<file path="config.mk">
export PLATFORM = ihp-sg13g2
export DESIGN_NAME = imm_decode_stage
export DESIGN_NICKNAME = d
export VERILOG_FILES = /design/src/rtl/imm_decode_stage.sv
export SDC_FILE = /design/constraint.sdc
export NUM_CORES = 1
export LEC_CHECK = 0
export BUFFER_PORTS_ARGS = -buffer_cell sg13g2_buf_1
export CORE_MARGIN = 20
export CORE_UTILIZATION = 30
export DETAILED_ROUTE_END_ITERATION = 12
export GPL_TIMING_DRIVEN = 0
export PLACE_DENSITY = 0.61
export REMOVE_ABC_BUFFERS = 1
export SLEW_MARGIN = 15
export SYNTH_ARGS = -nofsm -noshare
export SYNTH_HDL_FRONTEND = slang
export SYNTH_SLANG_ARGS = --single-unit
</file>
<file path="constraint.sdc">
create_clock -name clk -period 1.1 [get_ports clk]
set_clock_uncertainty 0.15 [all_clocks]
set_input_delay 0.055 -clock clk [delete_from_list [all_inputs] [get_ports clk]]
set_output_delay 0.055 -clock clk [all_outputs]
set_load 0.02 [all_outputs]
</file>
<file path="src/rtl/imm_decode_stage.sv">
// imm_decode_stage: splits a MIPS I-type instruction into fields and an
// extended immediate, registering the decoded record behind a 2-entry skid
// buffer so execute-side backpressure can stall fetch without losing a word.
module imm_decode_stage #(
  parameter int CNT_W = 16
) (
  input  logic             clk,
  input  logic             rst_n,
  input  logic             flush,
  input  logic             in_valid,
  output logic             in_ready,
  input  logic [31:0]      in_instr,
  input  logic [31:0]      in_pc,
  output logic             out_valid,
  input  logic             out_ready,
  output logic [31:0]      out_pc,
  output logic [5:0]       out_opcode,
  output logic [4:0]       out_rs,
  output logic [4:0]       out_rt,
  output logic [15:0]      out_imm16,
  output logic [31:0]      out_imm_ext,
  output logic             out_is_lui,
  output logic             out_is_itype,
  output logic [CNT_W-1:0] out_count
);

  typedef struct packed {
    logic [31:0] pc;
    logic [5:0]  opcode;
    logic [4:0]  rs;
    logic [4:0]  rt;
    logic [15:0] imm16;
    logic [31:0] imm_ext;
    logic        is_lui;
    logic        is_itype;
  } rec_t;

  rec_t             in_rec;
  rec_t             main_data_reg, main_data_next;
  rec_t             skid_data_reg, skid_data_next;
  logic             main_valid_reg, main_valid_next;
  logic             skid_valid_reg, skid_valid_next;
  logic             in_ready_reg;
  logic [CNT_W-1:0] count_reg;
  logic             accept;
  logic             drain;
  logic             zero_ext;

  assign accept = in_valid & in_ready_reg;
  assign drain  = main_valid_reg & out_ready;

  // Decode the incoming word; only the logical-immediate ops zero-extend.
  always_comb begin
    in_rec          = '0;
    in_rec.pc       = in_pc;
    in_rec.opcode   = in_instr[31:26];
    in_rec.rs       = in_instr[25:21];
    in_rec.rt       = in_instr[20:16];
    in_rec.imm16    = in_instr[15:0];
    zero_ext        = (in_instr[31:26] == 6'h0C) || (in_instr[31:26] == 6'h0D) ||
                      (in_instr[31:26] == 6'h0E);
    in_rec.imm_ext  = zero_ext ? {16'h0000, in_instr[15:0]}
                               : {{16{in_instr[15]}}, in_instr[15:0]};
    in_rec.is_lui   = (in_instr[31:26] == 6'h0F);
    in_rec.is_itype = !((in_instr[31:26] == 6'h00) || (in_instr[31:26] == 6'h02) ||
                        (in_instr[31:26] == 6'h03));
  end

  // Next-state of the main/skid pair; skid always drains into main first to keep order.
  always_comb begin
    main_valid_next = main_valid_reg;
    main_data_next  = main_data_reg;
    skid_valid_next = skid_valid_reg;
    skid_data_next  = skid_data_reg;
    if (flush) begin
      main_valid_next = 1'b0;
      skid_valid_next = 1'b0;
    end else if (!main_valid_reg || drain) begin
      if (skid_valid_reg) begin
        main_valid_next = 1'b1;
        main_data_next  = skid_data_reg;
        skid_valid_next = accept;
        if (accept) begin
          skid_data_next = in_rec;
        end
      end else begin
        main_valid_next = accept;
        if (accept) begin
          main_data_next = in_rec;
        end
      end
    end else if (accept) begin
      skid_valid_next = 1'b1;
      skid_data_next  = in_rec;
    end
  end

  // Register the buffer state; in_ready is the registered inverse of the next skid valid.
  always_ff @(posedge clk or negedge rst_n) begin
    if (!rst_n) begin
      main_valid_reg <= 1'b0;
      skid_valid_reg <= 1'b0;
      main_data_reg  <= '0;
      skid_data_reg  <= '0;
      in_ready_reg   <= 1'b1;
    end else begin
      main_valid_reg <= main_valid_next;
      skid_valid_reg <= skid_valid_next;
      main_data_reg  <= main_data_next;
      skid_data_reg  <= skid_data_next;
      in_ready_reg   <= ~skid_valid_next;
    end
  end

  // Count completed output transfers, including one that coincides with a flush.
  always_ff @(posedge clk or negedge rst_n) begin
    if (!rst_n) begin
      count_reg <= '0;
    end else if (drain) begin
      count_reg <= count_reg + 1'b1;
    end
  end

  assign in_ready     = in_ready_reg;
  assign out_valid    = main_valid_reg;
  assign out_pc       = main_data_reg.pc;
  assign out_opcode   = main_data_reg.opcode;
  assign out_rs       = main_data_reg.rs;
  assign out_rt       = main_data_reg.rt;
  assign out_imm16    = main_data_reg.imm16;
  assign out_imm_ext  = main_data_reg.imm_ext;
  assign out_is_lui   = main_data_reg.is_lui;
  assign out_is_itype = main_data_reg.is_itype;
  assign out_count    = count_reg;

endmodule

</file>
## Word level (Yosys, flattened, before mapping)

Index checks and enable logic that the tools add are counted.
Widths: inputs -> output; s select.

| word-level totals | value |
|---|---|
| word-level logic and storage cells | 57 |
| output and inout port bits | 116 |
| register bits | 215 |

| cells by class | value |
|---|---|
| bitwise operators | 4 |
| reduce and logical (&&, ||, !) cells | 12 |
| mux-type cells | 13 |
| add/subtract/negate cells | 1 |
| equality and inequality tests | 7 |

Operator list:

| cell | count |
|---|---|
| $mux 98 | 5 |
| $mux 32 | 1 |
| $eq 6x4->1 const B | 4 |
| $add 16x1->16 const B | 1 |
| $eq 6x2->1 const B | 2 |
| $mux 1 | 7 |
| $logic_not 6->1 | 1 |
| $logic_or 1x1->1 | 5 |
| $reduce_bool 2->1 | 2 |
| $reduce_and 3->1 | 1 |
| $and 1x1->1 | 2 |
| $logic_not 1->1 | 2 |
| $ne 2x2->1 const B | 1 |
| $not 1->1 | 2 |
| $reduce_and 2->1 | 1 |

## Depth between registers and ports, before layout

| depth | value |
|---|---|
| word-level depth | 7 |
| depth in mapped cells | 8 |
| mapped depth without buffers | 4 |

## Worst setup path before layout

No wires, ideal clock.

| path | value |
|---|---|
| path type | register to register |
| start | register main_valid_reg, in the netlist out_valid |
| end | register count_reg[15], in the netlist out_count[15] |
| data arrival time | 1005 ps |
| path slack | -180 ps |
| buffers on the path | 0 |
| setup time | 124 ps |
| cell stages (with the launch flop) | 5 |
| cells stage by stage | dfrbpq_1 -> nand4_1 -> nor4_2 -> nand4_1 -> xnor2_1 |

| on the way | value |
|---|---|
| cells in the longest elaborated chain, start to end | 1 |

RTL lines:

| element | RTL line | text |
|---|---|---|
| from (decl) | 41 | `logic main_valid_reg, main_valid_next;` |
| from (signal assigned) | 107 | `main_valid_reg <= main_valid_next;` |
| $and 1x1->1 | 50 | `assign drain = main_valid_reg & out_ready;` |
| to (signal assigned) | 120 | `count_reg <= count_reg + 1'b1;` |
| to (decl) | 44 | `logic [CNT_W-1:0] count_reg;` |

Every way passes these cells.
A chain may end at the register's enable or synchronous reset.

## Final worst setup path

| path | value |
|---|---|
| start | register skid_valid_reg |
| end | register main_data_reg, in the netlist out_pc[16] |

| on the way | value |
|---|---|
| cells in the longest elaborated chain, start to end | 2 |

RTL lines:

| element | RTL line | text |
|---|---|---|
| from (decl) | 42 | `logic skid_valid_reg, skid_valid_next;` |
| from (signal assigned) | 108 | `skid_valid_reg <= skid_valid_next;` |
| $reduce_bool 2->1 (no source line) | -- |  |
| $reduce_and 3->1 (no source line) | -- |  |
| to (signal assigned) | 109 | `main_data_reg <= main_data_next;` |
| to (decl) | 39 | `rec_t main_data_reg, main_data_next;` |

Several ways; a longest one is shown, not always the timed one.

==> flow_metrics.py <==
metrics = {
    "run_status": {
        "outcome": "finished with violations",
        "violations": "hold timing, fanout limit, setup timing",
    },
    "finish": {
        "diodes": 0,
        "largest_register_ffs": 67,
        "stdcell_area_mm2": 0.0181,
        "area_growth_pct": 48.0,
        "fill_cells": 2227,
        "layout-drive-gt1-share_pct": 21.7,
        "ff_latch_area_mm2": 0.00751,
        "layout.cells.non_filler": 980,
        "multi_input_area_mm2": 0.00440,
        "fin_nets": 1044,
    },
    "pwr": {
        "p_int_mw": 14.7,
        "p_clk_share_pct": 34.4,
        "p_per_area_mw_per_mm2": 1010,
        "p_comb_share_pct": 13.8,
        "p_sw_share_pct": 20.3,
        "leakagePower_nw": 1520,
        "seq_power_share_pct": 51.7,
        "vdd_ir_drop_max_mv": 12.1,
        "p_sw_mw": 3.73,
    },
    "logic_synthesis": {
        "synthesis.instances": 616,
        "seq_area_frac_synth_pct": 61.2,
        "yosysMostFrequentCell": "dfrbpq_1",
        "synth_top_cell_by_area": "dfrbpq_1",
        "syn-mean-instance-area_um2": 19.9,
        "syn_area_mm2": 0.0122,
        "yosysUniqueCellTypes": 24,
        "yosysTopAreaCellShare_pct": 61.2,
        "ys_ff_latch": 153,
        "ys.flop_type": "dfrbpq_1",
        "synth.top_cells.by_count": "153 x dfrbpq_1, 130 x a21oi_1, 71 x mux2_1, 71 x nor2_1, 64 x and2_1",
        "netlist_top_cells_area": "dfrbpq_1 61%, mux2_1 11%, a21oi_1 9.6%, and2_1 4.7%, nor2_1 4.2%",
        "yosys_warnings": 1,
    },
    "clock_network": {
        "cts_max_path_buffers": 3,
        "cts_htree_levels": 5,
        "cts_tree": "done",
        "clkTransAtPathRegs_ns": 0.03,
        "cts_root_buffer": "buf_8",
        "cts.sinks": 153,
        "cts_buffers": 49,
        "clock_latency_ns": 0.37,
    },
    "die": {
        "initial_core_util_pct": 30.9,
        "die_w_um": 242,
        "io_pins": 185,
        "n_tap_cell": 0,
        "die_height_um": 242,
        "core_area_mm2": 0.0396,
        "dieArea_mm2": 0.0586,
        "rows": 52,
    },
    "sta": {
        "worst_slew_pin_slew_ns": 0.262,
        "rsz0062_at_grt": "yes",
        "hold_ws_ns": -0.0334,
        "max_clock_freq_mhz": 646,
        "hold_viol": 5,
        "worst_slack_ns": -0.448,
        "min_period_ns": 1.55,
        "setup_viol": 144,
        "slew_headroom_pct": 89.6,
        "finalMaxSlewViolations": 0,
        "finalCritPeriodShare_pct": 141,
        "fanout_violations": 1,
    },
    "setup_path": {
        "critPathLaunchType": "register",
        "required_ns": 1.19,
        "cp-end-kind": "register",
        "cp-startpoint": "skid_valid_reg$_DFF_PN0_",
        "crit_path_max_fanout": 8,
        "setup.reg_to_reg.worst_slack_ns": -0.45,
        "crit_end": "out_pc[16]$_DFFE_PN0P_",
        "cp.arrival_ns": 1.64,
        "rr_startpoint": "skid_valid_reg$_DFF_PN0_",
        "worstSetupPathType": "register to register",
        "r2r_end": "out_pc[16]$_DFFE_PN0P_",
        "ff2ff_path_depth": 12,
    },
    "global_routing": {
        "first_global_vias": 6102,
        "grtUsagemetal4_pct": 0,
        "gr-total-overflow": 0,
        "busiest_layer": "Metal2",
        "grt_max_degree": 17,
        "antenna_found_initial": 0,
        "grt.metal2_usage_pct": 18.0,
        "grt_util_metal3_pct": 10.8,
        "grt_pass1_wl_mm": 46.5,
        "grt_use_total_pct": 7.03,
    },
    "place": {
        "placed_cell_area_mm2": 0.0136,
        "hpwlAfterDp_mm": 21.7,
        "dp_cells": 816,
        "gp_congestion": 0.523,
        "port_buffers": 184,
    },
    "routing": {
        "vias_per_cell": 5.60,
        "drt-initial-drc-count": 221,
        "drt-total-wl_mm": 30.7,
        "final_antenna_net_count": 0,
        "num_vias": 5492,
        "avgRoutedWirePerCell_um": 31.3,
        "dr.pass1.iters": 4,
        "drc_errors": 0,
    },
    "worst_hold_path": {
        "min_path_type": "input port to asynchronous set/reset pin",
    },
    "job": {
        "cap_violations": 0,
    },
}
==> worst min-delay path by stage <==
stage / from / endpoint / slack [ns] / depth (start not counted)
6_report: rst_n / skid_data_reg[88]$_DFFE_PN0P_ / -0.03 / 2
5_1_grt: rst_n / skid_data_reg[88]$_DFFE_PN0P_ / 0.005 / 2
4_1_cts: flush / out_rs[4]$_DFFE_PN0P_ / 0.008 / 5
3_5_place_dp: flush / out_valid$_DFFE_PN0P_ / 0.09 / 2
3_3_place_gp: flush / out_valid$_DFFE_PN0P_ / 0.08 / 2
2_1_floorplan: flush / out_valid$_DFFE_PN0P_ / -0.04 / 1
==> final cells by class <==
type	count	area share, %
inverters	7	0.280
repair buffers	378	25.5
clock buffers	49	8.30
multi-input cells	386	24.3
flip-flops and latches	153	41.4
clock inverters	7	0.210
==> worst max-delay path, cell delays in order (launching register included) <==
cell and delay, ns:
dfrbpq_2 0.21, buf_8 0.09, buf_16 0.07, inv_8 0.02, buf_16 0.07, buf_16 0.07
a221oi_1 0.21, buf_4 0.21, buf_16 0.10, buf_16 0.07, buf_16 0.07, nor2_2 0.03
a21oi_1 0.06
==> cell families (layout without fill, tap and decap cells) <==
family                    count (synthesis)  count (layout)  synth area share (%)
and+or+nand+nor                         164             164                  11.2
DFF                                     153             153                  61.2
AOI/OAI and AO/OA                       135             135                  10.1
buffers and inverters                    77             441                  5.11
muxes                                    71              71                  10.5
xor gates and xnor gates                 16              16                  1.90
==> timing repair <==
item	CTS	global route
hold buffers	67	0
hold endpoints to repair	144	0
setup buffers	39	8
setup endpoints to repair	177	177
resized for setup	223	36
pin swaps	12	5
==> per-layer routing <==
metal | vias to the layer above | wire length, µm
Metal1 | 2919 | -
Metal5 | - | 0
Metal2 | 2541 | 17200
Metal4 | 0 | 134
Metal3 | 32 | 13300
==> cell usage in the layout (no fill, tap or decap), drive strengths merged, types with 3 or more instances in the layout <==
cell type	n
nor3	3
o21ai	3
nor4	3
dlygate4sd3	67
nor2	71
xor2	4
buf	360
xnor2	12
nand4	4
mux2	71
nand2	7
a21oi	130
inv	14
and2	64
nor2b	3
dfrbpq	153
nand3	7
==> metrics by stage <==
stage / hold slack, ns / worst slack, ns / utilization [%] / setup TNS, ns / power [mW]
after floorplan: -0.0391 / -5.17 / - / -533.96 / 10.7
after global placement: 0.0798 / -9.58 / 32.8 / -1472.14 / 11.7
after detailed placement: 0.0928 / -2.00 / 34.4 / -191.47 / 11.5
after CTS: 0.00774 / -0.470 / 45.1 / -44.02 / 18.4
after global routing: 0.00462 / -0.545 / 45.7 / -57.50 / 19.1
final: -0.0334 / -0.448 / 45.7 / -45.39 / 18.4
==> power groups by stage <==
stage,combinational (mW),clock [mW],sequential [mW]
after global routing,2.78,6.71,9.61
after detailed placement,2.03,0,9.51
after floorplan,0.846,0,9.87
after CTS,2.50,6.43,9.50
after global placement,2.08,0,9.62
final,2.54,6.33,9.51
No activity file was read; power rests on OpenSTA's default activity.
